**src/rtl/if_fetch_ctrl.sv**
```systemverilog
// ---------------------------------------------------------------------------------------------
// if_fetch_ctrl
//
// Instruction-fetch controller sitting between the PC register and the instruction memory
// port. It samples the current PC, runs a req/ack read on the instruction memory and keeps
// the returned word in a one-entry IF/ID buffer until decode takes it. It also drives the
// PC register's stall input, so the PC only moves when an instruction is consumed or the
// pipeline is redirected.
//
// Ports
//   clk          in   clock, rising-edge
//   rst          in   asynchronous, active-high reset
//   pc_in        in   current PC from the PC register
//   fetch_en     in   permits a new fetch to be issued from idle
//   flush        in   redirect: drop in-flight and held instruction
//   imem_req     out  read request (registered, held until ack)
//   imem_addr    out  read address (registered, stable while requesting)
//   imem_ack     in   read completion, imem_rdata valid in the same cycle
//   imem_rdata   in   instruction word
//   id_ready     in   decode accepts the held instruction this cycle
//   id_valid     out  held instruction valid (registered)
//   id_instr     out  held instruction (registered)
//   id_pc        out  address of the held instruction (registered)
//   pc_stall     out  stall input of the PC register (combinational)
//
// Optional feature, enabled by defining IF_FETCH_PERF_EN:
//   perf_fetch_cnt  out  instructions accepted by decode (wraps at 2^32)
//   perf_wait_cnt   out  cycles with a request outstanding and no ack (wraps at 2^32)
// With the macro undefined these ports and counters do not exist.
// ---------------------------------------------------------------------------------------------

module if_fetch_ctrl #(
    parameter int unsigned ADDR_W = 32,
    parameter int unsigned DATA_W = 32
) (
    input  logic              clk,
    input  logic              rst,
    input  logic [ADDR_W-1:0] pc_in,
    input  logic              fetch_en,
    input  logic              flush,
    output logic              imem_req,
    output logic [ADDR_W-1:0] imem_addr,
    input  logic              imem_ack,
    input  logic [DATA_W-1:0] imem_rdata,
    input  logic              id_ready,
    output logic              id_valid,
    output logic [DATA_W-1:0] id_instr,
    output logic [ADDR_W-1:0] id_pc,
    output logic              pc_stall
`ifdef IF_FETCH_PERF_EN
    ,
    output logic [31:0]       perf_fetch_cnt,
    output logic [31:0]       perf_wait_cnt
`endif
);

    // StDrop: a request was flushed while still outstanding. The memory cannot have the
    // request withdrawn, so we keep imem_req up until the ack arrives and throw the data away.
    typedef enum logic [1:0] {
        StIdle,
        StReq,
        StHold,
        StDrop
    } state_e;

    state_e              state_q, state_d;
    logic                req_q, req_d;
    logic [ADDR_W-1:0]   addr_q, addr_d;
    logic                valid_q, valid_d;
    logic [DATA_W-1:0]   instr_q, instr_d;
    logic [ADDR_W-1:0]   pc_q, pc_d;

    // -----------------------------------------------------------------------------------------
    // Next-state logic
    // -----------------------------------------------------------------------------------------
    always_comb begin
        state_d = state_q;
        req_d   = req_q;
        addr_d  = addr_q;
        valid_d = valid_q;
        instr_d = instr_q;
        pc_d    = pc_q;

        case (state_q)
            StIdle: begin
                if (fetch_en && !flush) begin
                    req_d   = 1'b1;
                    addr_d  = pc_in;
                    state_d = StReq;
                end
            end

            StReq: begin
                if (imem_ack) begin
                    req_d = 1'b0;
                    if (flush) begin
                        // Redirect wins over the returning word.
                        state_d = StIdle;
                    end else begin
                        instr_d = imem_rdata;
                        pc_d    = addr_q;
                        valid_d = 1'b1;
                        state_d = StHold;
                    end
                end else if (flush) begin
                    state_d = StDrop;
                end
            end

            StDrop: begin
                // Further flushes carry no extra meaning here; only the ack matters.
                if (imem_ack) begin
                    req_d   = 1'b0;
                    state_d = StIdle;
                end
            end

            StHold: begin
                // Either consumption or a redirect empties the buffer. id_instr/id_pc keep
                // their stale contents; only the valid bit clears.
                if (flush || id_ready) begin
                    valid_d = 1'b0;
                    state_d = StIdle;
                end
            end

            default: begin
                state_d = StIdle;
                req_d   = 1'b0;
                valid_d = 1'b0;
            end
        endcase
    end

    // The PC register loads a new value exactly when the held instruction is taken or on a
    // redirect (in which case it loads the redirect target).
    always_comb begin
        pc_stall = !(((state_q == StHold) && id_ready) || flush);
    end

    // -----------------------------------------------------------------------------------------
    // State registers
    // -----------------------------------------------------------------------------------------
    always_ff @(posedge clk or posedge rst) begin
        if (rst) begin
            state_q <= StIdle;
            req_q   <= 1'b0;
            addr_q  <= '0;
            valid_q <= 1'b0;
            instr_q <= '0;
            pc_q    <= '0;
        end else begin
            state_q <= state_d;
            req_q   <= req_d;
            addr_q  <= addr_d;
            valid_q <= valid_d;
            instr_q <= instr_d;
            pc_q    <= pc_d;
        end
    end

    assign imem_req  = req_q;
    assign imem_addr = addr_q;
    assign id_valid  = valid_q;
    assign id_instr  = instr_q;
    assign id_pc     = pc_q;

`ifdef IF_FETCH_PERF_EN
    // -----------------------------------------------------------------------------------------
    // Performance counters
    // -----------------------------------------------------------------------------------------
    logic [31:0] fetch_cnt_q, fetch_cnt_d;
    logic [31:0] wait_cnt_q, wait_cnt_d;

    always_comb begin
        fetch_cnt_d = fetch_cnt_q;
        wait_cnt_d  = wait_cnt_q;
        // Only a genuine consumption counts; a flushed instruction was never delivered.
        if ((state_q == StHold) && id_ready && !flush) begin
            fetch_cnt_d = fetch_cnt_q + 32'd1;
        end
        // Counts wait cycles of dropped requests too, since the memory is still busy.
        if (req_q && !imem_ack) begin
            wait_cnt_d = wait_cnt_q + 32'd1;
        end
    end

    always_ff @(posedge clk or posedge rst) begin
        if (rst) begin
            fetch_cnt_q <= '0;
            wait_cnt_q  <= '0;
        end else begin
            fetch_cnt_q <= fetch_cnt_d;
            wait_cnt_q  <= wait_cnt_d;
        end
    end

    assign perf_fetch_cnt = fetch_cnt_q;
    assign perf_wait_cnt  = wait_cnt_q;
`endif

endmodule

```
**config.mk**
```make
export PLATFORM = ihp-sg13g2
export DESIGN_NAME = if_fetch_ctrl
export DESIGN_NICKNAME = d
export VERILOG_FILES = /design/src/rtl/if_fetch_ctrl.sv
export SDC_FILE = /design/constraint.sdc
export NUM_CORES = 1
export LEC_CHECK = 0
export BUFFER_PORTS_ARGS = -buffer_cell sg13g2_buf_1
export CORE_UTILIZATION = 45
export CTS_BUF_LIST = sg13g2_buf_8
export DETAILED_ROUTE_END_ITERATION = 8
export GPL_TIMING_DRIVEN = 1
export PLACE_DENSITY_LB_ADDON = 0.25
export SYNTH_ARGS = -nofsm -noshare
export SYNTH_HDL_FRONTEND = slang
export SYNTH_SLANG_ARGS = --single-unit
```
**constraint.sdc**
```tcl
create_clock -name clk -period 2.4 [get_ports clk]
set_clock_uncertainty 0.15 [all_clocks]
set_input_delay 0.48 -clock clk [delete_from_list [all_inputs] [get_ports clk]]
set_output_delay 0.48 -clock clk [all_outputs]
set_load 0.01 [all_outputs]
```
==> results of run 1 <==
## area by class of cell
class                           instances  share of cell area
Inverter                                5             0.00351
Sequential cell                       100               0.557
Timing Repair Buffer                  204               0.171
Multi-Input combinational cell        112               0.216
Clock inverter                         12             0.00742
Clock buffer                           17              0.0456
## registers in the layout (all words and copies together), names as in the netlist
name / cells
id_instr: 32
id_pc: 32
id_valid: 1
imem_addr: 32
imem_req: 1
state_q: 2
## worst register-to-register path, delay by kind of cell, from the launching register on
family	cells	stage delay, ns
buf+inv	3	0.45
flops	1	0.21
mux	1	0.17
simple gates	1	0.42
## stage by stage
step	std cells	power (mW)	cell area, µm²	hold WS [ns]	setup WS, ns
2_1_floorplan	228	4.00	6990	0.149	0.688
4_1_cts	450	5.52	8800	0.158	0.746
6_report	450	5.45	8800	0.157	0.770
3_5_place_dp	421	4.57	8330	0.150	0.503
5_1_grt	450	5.71	8800	0.172	0.683
3_3_place_gp	421	4.54	8330	0.156	0.541
## metal layers
metal / up-vias / global-route usage
Metal5: - / 0
Metal4: 0 / 0
Metal3: 7 / 0.121
Metal2: 1046 / 0.185
Metal1: 1322 / -
## layout by cell type (no fill, tap or decap)
| cell type | count |
|---|---|
| inv_2 | 2 |
| a21oi_1 | 1 |
| buf_8 | 17 |
| nor2b_1 | 3 |
| buf_1 | 199 |
| dfrbpq_1 | 100 |
| a22oi_1 | 1 |
| nand3b_1 | 2 |
| mux2_1 | 96 |
| buf_4 | 2 |
| nand4_1 | 1 |
| buf_2 | 3 |
| inv_1 | 15 |
| nor4_2 | 1 |
| o21ai_1 | 3 |
| nand2_1 | 3 |
| nor2_1 | 1 |
## power groups by stage
stage	logic, mW	registers (mW)	clock network (mW)
global route	1.19	3.51	1.01
detailed placement	1.10	3.47	0
floorplan	0.434	3.57	0
global placement	1.08	3.46	0
finish	1.08	3.44	0.930
CTS	1.11	3.45	0.955
## worst min path at each step
stage | startpoint | end | slack, ns | cells after the start
4_1_cts | imem_req | imem_req | 0.16 | 2
2_1_floorplan | imem_req | imem_req | 0.15 | 2
3_3_place_gp | id_instr[19] | id_instr[19] | 0.16 | 1
6_report | imem_req | imem_req | 0.16 | 2
5_1_grt | id_instr[21] | id_instr[21] | 0.17 | 1
3_5_place_dp | imem_req | imem_req | 0.15 | 2
## logic make-up after synthesis
logic type | count (synthesis) | synth area share
buf+inv | 16 | 0.0272
flops | 100 | 0.701
compound gates | 5 | 0.00674
simple gates | 11 | 0.0163
mux | 96 | 0.249
## Yosys cell counts
master	count	area, µm²
nor2b_1	3	27.2
inv_1	4	21.8
nand2_1	3	21.8
mux2_1	96	1740
buf_2	5	45.4
dfrbpq_1	100	4900
buf_1	1	7.26
a22oi_1	1	10.8
nor4_2	1	21.8
buf_4	1	14.5
nor2_1	1	7.26
o21ai_1	3	27.2
inv_2	1	7.26
nand4_1	1	10.9
nand3b_1	2	25.4
a21oi_1	1	9.07
buf_8	4	94.3
==> run_summary.xml, run 1 <==
<?xml version="1.0" encoding="UTF-8"?>
<metrics>
  <group name="drt">
    <metric name="route.detailed.wl_per_inst" unit="µm">30.8</metric>
    <metric name="maxUsedRoutingLayer" unit="">Metal4</metric>
    <metric name="number_of_optimization_iterations_in_the_first_detailed_route_pass" unit="">3</metric>
    <metric name="wire_length_on_metal2" unit="µm">7570</metric>
    <metric name="detailroute.wirelength.metal3" unit="µm">6260</metric>
    <metric name="ant_nets" unit="">0</metric>
    <metric name="routed-wl-metal4" unit="µm">30</metric>
    <metric name="dr_total_vias" unit="">2375</metric>
    <metric name="viasPerCell" unit="">5.28</metric>
    <metric name="drc_violations" unit="">0</metric>
    <metric name="number_of_violations_reported_at_the_end_of_detailed_routing_iteration_0" unit="">84</metric>
    <metric name="finalWirelength" unit="µm">13900</metric>
  </group>
  <group name="timing">
    <metric name="setup_repair_after_global_routing_missed_its_margin" unit="">no</metric>
    <metric name="slew_viol_final" unit="">0</metric>
    <metric name="post-route-period-util" unit="">0.679</metric>
    <metric name="setup-tns-final" unit="ns">0</metric>
    <metric name="tightest_slew" unit="ns">0.484</metric>
    <metric name="final_count_of_hold_timing_violations" unit="">0</metric>
    <metric name="final_report_setup_violation_count" unit="">0</metric>
    <metric name="clock.fmax" unit="GHz">0.613</metric>
    <metric name="max_fanout_violation_count" unit="">1</metric>
    <metric name="layout_min_cycle_time" unit="ns">1.63</metric>
    <metric name="relSlewSlack" unit="">0.807</metric>
  </group>
  <group name="setup_path">
    <metric name="worst_r2r_src" unit="">state_q[0]</metric>
    <metric name="crit_arrival" unit="ns">1.59</metric>
    <metric name="cp.buffers_inverters" unit="">4</metric>
    <metric name="reg2reg_setup_slack" unit="ns">0.90</metric>
    <metric name="crit_path_top_delay_cell" unit="">nand4_1</metric>
    <metric name="critical_path.reg2reg.endpoint" unit="">imem_addr[9]</metric>
    <metric name="cp_slowest_stage_delay" unit="ns">0.42</metric>
    <metric name="path_max_fanout" unit="">6</metric>
    <metric name="start_kind" unit="">input pin</metric>
    <metric name="critPathKind" unit="">input pin to register</metric>
    <metric name="setup.worst_path.start" unit="">flush</metric>
    <metric name="required" unit="ns">2.36</metric>
    <metric name="most_used_cell_along_the_critical_path" unit="">buf_1</metric>
    <metric name="timing.critical_path.cells" unit="">buf_1 -&gt; inv_1 -&gt; nand4_1 -&gt; buf_4 -&gt; buf_1 -&gt; mux2_1</metric>
    <metric name="critPathCaptureType" unit="">register</metric>
    <metric name="timing.reg2reg.worst_path_depth" unit="">5</metric>
    <metric name="critPathCapture" unit="">imem_addr[9]</metric>
    <metric name="cp_num_cells" unit="">6</metric>
    <metric name="worst_path_dominant_cell_family" unit="">buffers and inverters</metric>
  </group>
  <group name="floorplan">
    <metric name="floorplan.initialDensity" unit="">0.465</metric>
    <metric name="die_height" unit="µm">160</metric>
    <metric name="floorplan_die_area" unit="µm²">25500</metric>
    <metric name="chipWidth" unit="µm">160</metric>
    <metric name="row_count" unit="">32</metric>
    <metric name="ioPinCount" unit="">169</metric>
    <metric name="tap-cell-count" unit="">0</metric>
    <metric name="floorplan.core_area" unit="µm²">15000</metric>
  </group>
  <group name="pwr">
    <metric name="combinational_power_share" unit="">0.198</metric>
    <metric name="power.net_switching" unit="mW">1.15</metric>
    <metric name="power_report.internal_total" unit="mW">4.30</metric>
    <metric name="ir_worst_vdd" unit="mV">7.89</metric>
    <metric name="power.leakage" unit="nW">446</metric>
    <metric name="seqPwrFrac" unit="">0.631</metric>
    <metric name="power_density" unit="nW/µm²">619</metric>
    <metric name="power.clock.fraction" unit="">0.171</metric>
    <metric name="sw_frac_of_total" unit="">0.211</metric>
  </group>
  <group name="logic_synthesis">
    <metric name="synth-warning-count" unit="">1</metric>
    <metric name="syn_nets" unit="">298</metric>
    <metric name="yosysUniqueCellTypes" unit="">17</metric>
    <metric name="synth_sequential_area_ratio" unit="">0.701</metric>
    <metric name="syn-cell-area" unit="µm²">6990</metric>
    <metric name="synth_cells" unit="">228</metric>
    <metric name="synth.ff_latch_count" unit="">100</metric>
    <metric name="postSynthAreaPerCell" unit="µm²">30.7</metric>
  </group>
  <group name="flow_run">
    <metric name="maxCapViolCount" unit="">0</metric>
  </group>
  <group name="status">
    <metric name="failed_checks" unit="">max-fanout violations</metric>
    <metric name="outcome" unit="">finished, violations left</metric>
  </group>
  <group name="final_layout">
    <metric name="multi_input_comb_area" unit="µm²">1900</metric>
    <metric name="fill_cells" unit="">769</metric>
    <metric name="layout.area.seq" unit="µm²">4900</metric>
    <metric name="layout.nets" unit="">510</metric>
    <metric name="antenna_cells" unit="">0</metric>
    <metric name="post-route-util" unit="">0.585</metric>
    <metric name="drive_above_1_share" unit="">0.0556</metric>
    <metric name="synthToLayoutAreaGrowth" unit="%">25.8</metric>
  </group>
  <group name="global_routing">
    <metric name="gr-usage-all-layers" unit="">0.0747</metric>
    <metric name="grt_pass1_vias" unit="">2758</metric>
    <metric name="globalRouteOverflowTotal" unit="">0</metric>
    <metric name="first_pass_grt_wire_length" unit="µm">20900</metric>
    <metric name="grt_max_degree" unit="">17</metric>
    <metric name="grt_antenna_before_repair" unit="">0</metric>
  </group>
  <group name="clock_tree">
    <metric name="tritoncts" unit="">built</metric>
    <metric name="cts_resized" unit="">0</metric>
    <metric name="insertion_delay" unit="ns">0.23</metric>
    <metric name="cts_hold_buf" unit="">0</metric>
    <metric name="clock_tree.htree_level_count" unit="">4</metric>
    <metric name="post-cts-setup-buffer-count" unit="">0</metric>
    <metric name="cts.reportedPaths.clkPinSlew" unit="ns">0.03</metric>
    <metric name="ctsLongestPathBuffers" unit="">2</metric>
    <metric name="numCtsBuffers" unit="">17</metric>
    <metric name="clock_sinks" unit="">100</metric>
    <metric name="cts_root_buf" unit="">buf_8</metric>
  </group>
  <group name="placement">
    <metric name="hpwlAfterDp" unit="µm">11500</metric>
    <metric name="place.gp.congestion" unit="">0.561</metric>
    <metric name="port_buffer_count" unit="">168</metric>
  </group>
  <group name="min_path">
    <metric name="timing.hold.worst.class" unit="">register to register</metric>
  </group>
</metrics>
Note: power is estimated with default switching activity, not from simulation.
==> run 2: changes to the inputs <==
--- a/config.mk
+++ b/config.mk
@@ -5,8 +5,9 @@
 export SDC_FILE = /design/constraint.sdc
 export NUM_CORES = 1
 export LEC_CHECK = 0
+export ABC_AREA = 1
 export BUFFER_PORTS_ARGS = -buffer_cell sg13g2_buf_1
-export CORE_UTILIZATION = 45
+export CORE_UTILIZATION = 51
 export CTS_BUF_LIST = sg13g2_buf_8
 export DETAILED_ROUTE_END_ITERATION = 8
 export GPL_TIMING_DRIVEN = 1
==> constraint.sdc (replaced) <==
create_clock -name clk -period 1.7 [get_ports clk]
set_clock_uncertainty 0.15 [all_clocks]
set_input_delay 0.34 -clock clk [delete_from_list [all_inputs] [get_ports clk]]
set_output_delay 0.34 -clock clk [all_outputs]
set_load 0.01 [all_outputs]
==> run 2 against run 1 <==
  * The run still ends with max-fanout violations unresolved
  * Sequential power rose by 46%
  * Total power rose by 51%
  * Area after synthesis rose by 7.1%
  * Flip-flop and latch count did not move
  * Count of clock-buffer cells in the layout did not move
  * Hold slack got worse by 0.021 ns
  * Non-clock buffer count rose by 20
  * Clock power rose by 42%
  * Global-route usage rose by 1.0 points
  * Routed wire length rose by 8.4%
  * Die area fell by 4.3%
  * Via count rose by 40%
==> run_summary.xml, run 2 <==
<?xml version="1.0" encoding="UTF-8"?>
<metrics>
  <group name="setup_path">
    <metric name="cp.buffers_inverters" unit="">2</metric>
    <metric name="start_kind" unit="">register</metric>
    <metric name="critPathKind" unit="">register to output port</metric>
    <metric name="path_max_fanout" unit="">5</metric>
    <metric name="critPathCaptureType" unit="">output port</metric>
    <metric name="timing.critical_path.cells" unit="">inv_2 -&gt; nor2_1 -&gt; a21oi_1 -&gt; buf_1</metric>
    <metric name="cp_slowest_stage_delay" unit="ns">0.22</metric>
    <metric name="crit_arrival" unit="ns">0.81</metric>
    <metric name="required" unit="ns">1.21</metric>
    <metric name="crit_path_top_delay_cell" unit="">dfrbpq_1</metric>
    <metric name="worst_path_dominant_cell_family" unit="">flip-flops</metric>
  </group>
  <group name="logic_synthesis">
    <metric name="most_area_hungry_cell_type_in_the_yosys_netlist" unit="">dfrbpq_1</metric>
    <metric name="synth_cells" unit="">411</metric>
    <metric name="synth.ff_latch_count" unit="">100</metric>
    <metric name="yosysMostFrequentCell" unit="">dfrbpq_1</metric>
    <metric name="syn_nets" unit="">481</metric>
    <metric name="synth_flop_cell" unit="">dfrbpq_1</metric>
    <metric name="syn-cell-area" unit="µm²">7490</metric>
    <metric name="yosysTopAreaCellShare" unit="">0.654</metric>
    <metric name="postSynthAreaPerCell" unit="µm²">18.2</metric>
    <metric name="yosys-top-cells-area" unit="">dfrbpq_1 (65%), o21ai_1 (7.9%), nand2_1 (7.6%), inv_1 (4.9%), a21oi_1 (4.2%)</metric>
    <metric name="synth_sequential_area_ratio" unit="">0.654</metric>
    <metric name="yosysUniqueCellTypes" unit="">17</metric>
    <metric name="synth-warning-count" unit="">1</metric>
    <metric name="netlist_top_cells_count" unit="">dfrbpq_1 (100), nand2_1 (78), inv_1 (68)</metric>
  </group>
  <group name="final_layout">
    <metric name="layout.nets" unit="">702</metric>
    <metric name="mostFrequentLayoutCell" unit="">buf_1</metric>
    <metric name="highest_count_cells_in_the_layout_ignoring_fill_and_taps" unit="">buf_1 (215), dfrbpq_1 (100), inv_1 (79)</metric>
    <metric name="synthToLayoutAreaGrowth" unit="%">23.3</metric>
    <metric name="final_design_area_no_fill" unit="µm²">9230</metric>
    <metric name="antenna_cells" unit="">0</metric>
    <metric name="drive_above_1_share" unit="">0.0467</metric>
  </group>
  <group name="global_routing">
    <metric name="gr-usage-all-layers" unit="">0.0848</metric>
    <metric name="grt_antenna_before_repair" unit="">0</metric>
    <metric name="global_route.usage.metal2" unit="">0.201</metric>
    <metric name="gr-usage-metal3" unit="">0.144</metric>
    <metric name="grt_max_degree" unit="">17</metric>
    <metric name="grt_busiest_layer" unit="">Metal2</metric>
    <metric name="globalRouteOverflowTotal" unit="">0</metric>
    <metric name="grt_use_metal4" unit="">0</metric>
    <metric name="first_pass_grt_wire_length" unit="µm">23300</metric>
    <metric name="grt_pass1_vias" unit="">3538</metric>
  </group>
  <group name="drt">
    <metric name="dr_total_vias" unit="">3336</metric>
    <metric name="route.detailed.wl_per_inst" unit="µm">23.4</metric>
    <metric name="viasPerCell" unit="">5.20</metric>
    <metric name="finalWirelength" unit="µm">15000</metric>
    <metric name="drc_violations" unit="">0</metric>
    <metric name="number_of_violations_reported_at_the_end_of_detailed_routing_iteration_0" unit="">123</metric>
    <metric name="ant_nets" unit="">0</metric>
    <metric name="number_of_optimization_iterations_in_the_first_detailed_route_pass" unit="">4</metric>
  </group>
  <group name="timing">
    <metric name="post-route-period-util" unit="">0.766</metric>
    <metric name="final_report_setup_violation_count" unit="">0</metric>
    <metric name="relSlewSlack" unit="">0.904</metric>
    <metric name="clock.fmax" unit="GHz">0.767</metric>
    <metric name="setup_repair_after_global_routing_missed_its_margin" unit="">no</metric>
    <metric name="final_count_of_hold_timing_violations" unit="">0</metric>
    <metric name="slew_viol_final" unit="">0</metric>
    <metric name="layout_min_cycle_time" unit="ns">1.30</metric>
    <metric name="max_fanout_violation_count" unit="">1</metric>
    <metric name="tightest_slew" unit="ns">0.240</metric>
    <metric name="setup-tns-final" unit="ns">0</metric>
  </group>
  <group name="floorplan">
    <metric name="tap-cell-count" unit="">0</metric>
    <metric name="floorplan.initialDensity" unit="">0.530</metric>
    <metric name="chipWidth" unit="µm">156</metric>
    <metric name="row_count" unit="">31</metric>
    <metric name="ioPinCount" unit="">169</metric>
    <metric name="floorplan.core_area" unit="µm²">14100</metric>
    <metric name="die_height" unit="µm">156</metric>
    <metric name="floorplan_die_area" unit="µm²">24400</metric>
  </group>
  <group name="status">
    <metric name="failed_checks" unit="">max-fanout violations</metric>
    <metric name="outcome" unit="">finished, violations left</metric>
  </group>
  <group name="clock_tree">
    <metric name="numCtsBuffers" unit="">17</metric>
    <metric name="insertion_delay" unit="ns">0.22</metric>
    <metric name="cts_resized" unit="">0</metric>
    <metric name="cts_hold_buf" unit="">0</metric>
    <metric name="cts.reportedPaths.clkPinSlew" unit="ns">0.03</metric>
    <metric name="clock_sinks" unit="">100</metric>
    <metric name="clock_tree.htree_level_count" unit="">4</metric>
    <metric name="ctsLongestPathBuffers" unit="">2</metric>
    <metric name="cts_root_buf" unit="">buf_8</metric>
    <metric name="tritoncts" unit="">built</metric>
    <metric name="post-cts-setup-buffer-count" unit="">0</metric>
  </group>
  <group name="placement">
    <metric name="dp_area" unit="µm²">8760</metric>
    <metric name="hpwlAfterDp" unit="µm">12400</metric>
    <metric name="place.gp.congestion" unit="">0.577</metric>
    <metric name="port_buffer_count" unit="">168</metric>
  </group>
  <group name="pwr">
    <metric name="power.leakage" unit="nW">359</metric>
    <metric name="power.total" unit="mW">8.22</metric>
    <metric name="power_density" unit="nW/µm²">890</metric>
    <metric name="ir_worst_vdd" unit="mV">9.20</metric>
  </group>
  <group name="min_path">
    <metric name="timing.hold.worst.class" unit="">register to register</metric>
  </group>
  <group name="flow_run">
    <metric name="maxCapViolCount" unit="">0</metric>
  </group>
</metrics>
## run 2: power by group
group / switching, mW / internal (mW) / total [mW]
combinational: 1.14 / 0.722 / 1.86
clock: 0.574 / 0.750 / 1.32
sequential: 0.363 / 4.67 / 5.03
## run 2: worst reg2reg max path: cells and delay by family, from the launching register on
kind / cells / stage delay (ns)
buf+inv: 2 / 0.32
compound gates: 1 / 0.05
flops: 1 / 0.23
simple gates: 3 / 0.33
## run 2: cell type report
cell class,instances,area (µm²)
inverters,70,386
clock inverters,12,65.3
clock buffers,17,401
fillers,711,4890
flip-flops and latches,100,4900
repair buffers,224,1690
multi-input cells,219,1790
## run 2: stage by stage
step / util / setup slack, ns / cells / hold slack [ns]
after global routing: 0.654 / 0.321 / 642 / 0.115
final: 0.654 / 0.397 / 642 / 0.136
after detailed placement: 0.621 / 0.305 / 613 / 0.129
after CTS: 0.654 / 0.404 / 642 / 0.123
after floorplan: - / 0.128 / 411 / 0.141
after global placement: 0.621 / 0.339 / 613 / 0.124
## run 2: final timing paths
path	start	to	slack, ns	depth (start not counted)
setup / recovery	state_q[1]	pc_stall	0.40	4
hold / removal	id_pc[28]	id_pc[28]	0.14	2
setup reg to reg	state_q[0]	imem_addr[16]	0.50	6
hold reg to reg	id_pc[28]	id_pc[28]	0.14	2
max in group asynchronous	rst	imem_addr[6]	0.74	4
min in group asynchronous	rst	id_instr[20]	0.27	2
## run 2: cell families (layout without fill, tap and decap cells)
logic type | Yosys count | count (layout) | share of synthesized area
AND/OR/NAND/NOR | 119 | 119 | 0.117
buffers and inverters | 92 | 323 | 0.107
AO/OA/AOI/OAI | 100 | 100 | 0.121
flip-flops | 100 | 100 | 0.654
## run 2: routing by layer
metal	vias up	part of all wire	wire length, µm
Metal3	14	0.49	7320
Metal2	1505	0.51	7640
Metal1	1817	-	-
Metal5	-	0	0
Metal4	0	0.0047	70
==> run 3: changes to the inputs <==
==> constraint.sdc (replaced) <==
create_clock -name clk -period 1.2 [get_ports clk]
set_clock_uncertainty 0.15 [all_clocks]
set_input_delay 0.24 -clock clk [delete_from_list [all_inputs] [get_ports clk]]
set_output_delay 0.24 -clock clk [all_outputs]
set_load 0.01 [all_outputs]
==> run 3 against run 2 <==
  * The flow still finishes with violations (max-fanout violations)
  * Cell count up 1.9%
  * Register-to-register slack worse by 0.41 ns
  * Flip-flop and latch count unchanged
  * Worst setup slack worse by 0.32 ns
  * Largest cell class unchanged
  * Clock power up 41%
  * Sequential power up 42%
  * Critical endpoint unchanged
  * Global-route usage down 0.27 points
  * Routed wire length down 0.70%
==> run_summary.xml, run 3 (synthesized netlist as in run 2, its figures left out) <==
<?xml version="1.0" encoding="UTF-8"?>
<metrics>
  <group name="floorplan">
    <metric name="chipWidth" unit="µm">156</metric>
    <metric name="ioPinCount" unit="">169</metric>
    <metric name="die_height" unit="µm">156</metric>
    <metric name="tap-cell-count" unit="">0</metric>
    <metric name="floorplan.initialDensity" unit="">0.530</metric>
    <metric name="floorplan_die_area" unit="µm²">24400</metric>
    <metric name="row_count" unit="">31</metric>
    <metric name="floorplan.core_area" unit="µm²">14100</metric>
  </group>
  <group name="setup_path">
    <metric name="required" unit="ns">0.81</metric>
    <metric name="crit_path_top_delay_cell" unit="">dfrbpq_1</metric>
    <metric name="worst_r2r_src" unit="">state_q[1]</metric>
    <metric name="critPathKind" unit="">register to output port</metric>
    <metric name="critPathCaptureType" unit="">output port</metric>
    <metric name="critical_path.reg2reg.endpoint" unit="">id_instr[18]</metric>
    <metric name="start_kind" unit="">register</metric>
    <metric name="path_max_fanout" unit="">5</metric>
    <metric name="timing.reg2reg.worst_path_depth" unit="">6</metric>
    <metric name="timing.critical_path.cells" unit="">buf_8 -&gt; nor2_2 -&gt; a21oi_1 -&gt; buf_1</metric>
    <metric name="cp_slowest_stage_delay" unit="ns">0.22</metric>
    <metric name="reg2reg_setup_slack" unit="ns">0.09</metric>
    <metric name="crit_arrival" unit="ns">0.74</metric>
  </group>
  <group name="clock_tree">
    <metric name="numCtsBuffers" unit="">17</metric>
    <metric name="post-cts-setup-buffer-count" unit="">0</metric>
    <metric name="clock_sinks" unit="">100</metric>
    <metric name="cts_hold_buf" unit="">0</metric>
    <metric name="cts_root_buf" unit="">buf_8</metric>
    <metric name="tritoncts" unit="">built</metric>
    <metric name="cts.reportedPaths.clkPinSlew" unit="ns">0.03</metric>
    <metric name="ctsLongestPathBuffers" unit="">2</metric>
    <metric name="insertion_delay" unit="ns">0.22</metric>
    <metric name="clock_tree.htree_level_count" unit="">4</metric>
  </group>
  <group name="placement">
    <metric name="port_buffer_count" unit="">168</metric>
    <metric name="place.gp.congestion" unit="">0.545</metric>
    <metric name="hpwlAfterDp" unit="µm">12300</metric>
    <metric name="placed_cells" unit="">625</metric>
  </group>
  <group name="status">
    <metric name="outcome" unit="">finished, violations left</metric>
    <metric name="failed_checks" unit="">max-fanout violations</metric>
  </group>
  <group name="global_routing">
    <metric name="grt_max_degree" unit="">17</metric>
    <metric name="grt_pass1_vias" unit="">3465</metric>
    <metric name="gr-usage-all-layers" unit="">0.0821</metric>
    <metric name="first_pass_grt_wire_length" unit="µm">22500</metric>
    <metric name="grt_antenna_before_repair" unit="">0</metric>
    <metric name="globalRouteOverflowTotal" unit="">0</metric>
  </group>
  <group name="final_layout">
    <metric name="mostFrequentLayoutCell" unit="">buf_1</metric>
    <metric name="layout.nets" unit="">714</metric>
    <metric name="post_layout_nonfiller_instances" unit="">654</metric>
    <metric name="synthToLayoutAreaGrowth" unit="%">27.9</metric>
    <metric name="fill_cells" unit="">692</metric>
    <metric name="multi_input_comb_area" unit="µm²">1790</metric>
    <metric name="post-route-util" unit="">0.679</metric>
    <metric name="highest_count_cells_in_the_layout_ignoring_fill_and_taps" unit="">buf_1 (198), dfrbpq_1 (99), inv_1 (79)</metric>
    <metric name="drive_above_1_share" unit="">0.0933</metric>
    <metric name="layout.area.seq" unit="µm²">4900</metric>
    <metric name="antenna_cells" unit="">0</metric>
  </group>
  <group name="drt">
    <metric name="dr_total_vias" unit="">3290</metric>
    <metric name="route.detailed.wl_per_inst" unit="µm">22.8</metric>
    <metric name="number_of_optimization_iterations_in_the_first_detailed_route_pass" unit="">4</metric>
    <metric name="number_of_violations_reported_at_the_end_of_detailed_routing_iteration_0" unit="">93</metric>
    <metric name="ant_nets" unit="">0</metric>
    <metric name="drc_violations" unit="">0</metric>
    <metric name="viasPerCell" unit="">5.03</metric>
    <metric name="finalWirelength" unit="µm">14900</metric>
  </group>
  <group name="timing">
    <metric name="post-route-period-util" unit="">0.938</metric>
    <metric name="max_fanout_violation_count" unit="">1</metric>
    <metric name="slew_viol_final" unit="">0</metric>
    <metric name="tightest_slew" unit="ns">0.144</metric>
    <metric name="clock.fmax" unit="GHz">0.888</metric>
    <metric name="layout_min_cycle_time" unit="ns">1.13</metric>
    <metric name="final_count_of_hold_timing_violations" unit="">0</metric>
    <metric name="relSlewSlack" unit="">0.943</metric>
    <metric name="final_report_setup_violation_count" unit="">0</metric>
  </group>
  <group name="pwr">
    <metric name="power_density" unit="nW/µm²">1230</metric>
    <metric name="power.leakage" unit="nW">344</metric>
    <metric name="power.total" unit="mW">11.8</metric>
    <metric name="ir_worst_vdd" unit="mV">17.0</metric>
  </group>
  <group name="min_path">
    <metric name="holdPathEnd" unit="">id_instr[0]</metric>
    <metric name="hold_depth" unit="">3</metric>
    <metric name="timing.hold.worst.class" unit="">input pin to register</metric>
    <metric name="hold_path.startpoint" unit="">imem_rdata[0]</metric>
  </group>
  <group name="flow_run">
    <metric name="maxCapViolCount" unit="">0</metric>
  </group>
</metrics>
[run 3: cell count changes in the layout (fill, tap and decap cells not counted), sizes merged]
| cell | change |
|---|---|
| buf | +12 |
[run 3: per-stage QoR]
step                      setup TNS [ns]  area (µm²)  hold slack (ns)  setup slack [ns]
after floorplan                        0        7490            0.141             0.172
after CTS                              0        9560           0.0184            0.0101
after global routing             -0.0172        9580           0.0117           -0.0101
final                                  0        9580           0.0297            0.0739
after global placement                 0        9090            0.125           0.00519
after detailed placement         -0.0891        9090            0.127           -0.0154
[run 3: cell type report]
cell class / count / share of cell area
Clock buffer: 17 / 0.0419
Clock inverter: 12 / 0.00682
Inverter: 70 / 0.0407
Multi-Input combinational cell: 219 / 0.187
Sequential cell: 100 / 0.512
Timing Repair Buffer: 236 / 0.212
[run 3: worst max-delay path by stage]
stage,cells past startpoint,start,end
4_1_cts,4,state_q[0],pc_stall
6_report,4,state_q[0],pc_stall
3_3_place_gp,7,flush,id_instr[17]
3_5_place_dp,7,flush,id_instr[17]
5_1_grt,6,state_q[1],id_pc[4]
2_1_floorplan,1,rst,id_instr[0]
[run 3: power by group]
part / total [mW] / switching [mW] / internal (mW)
Clock: 1.86 / 0.801 / 1.06
Sequential: 7.13 / 0.503 / 6.62
Combinational: 2.84 / 1.66 / 1.17
[run 3: per-layer routing]
metal | vias to the layer above | global-route usage | routed length, µm
Metal4 | 0 | 0 | 170
Metal1 | 1833 | - | -
Metal3 | 35 | 0.141 | 7200
Metal5 | - | 0 | 0
Metal2 | 1422 | 0.193 | 7550
[run 3: critical path, delay by kind of cell (launching register included)]
| family | cells | cell delay (ns) |
|---|---|---|
| buffers and inverters | 2 | 0.20 |
| and+or+nand+nor | 1 | 0.03 |
| AOI/OAI and AO/OA | 1 | 0.06 |
| DFF | 1 | 0.22 |
[run 3: repair_timing]
action,CTS,global route
pin swaps,0,1
gates resized for setup,1,4
setup endpoints to repair,1,12
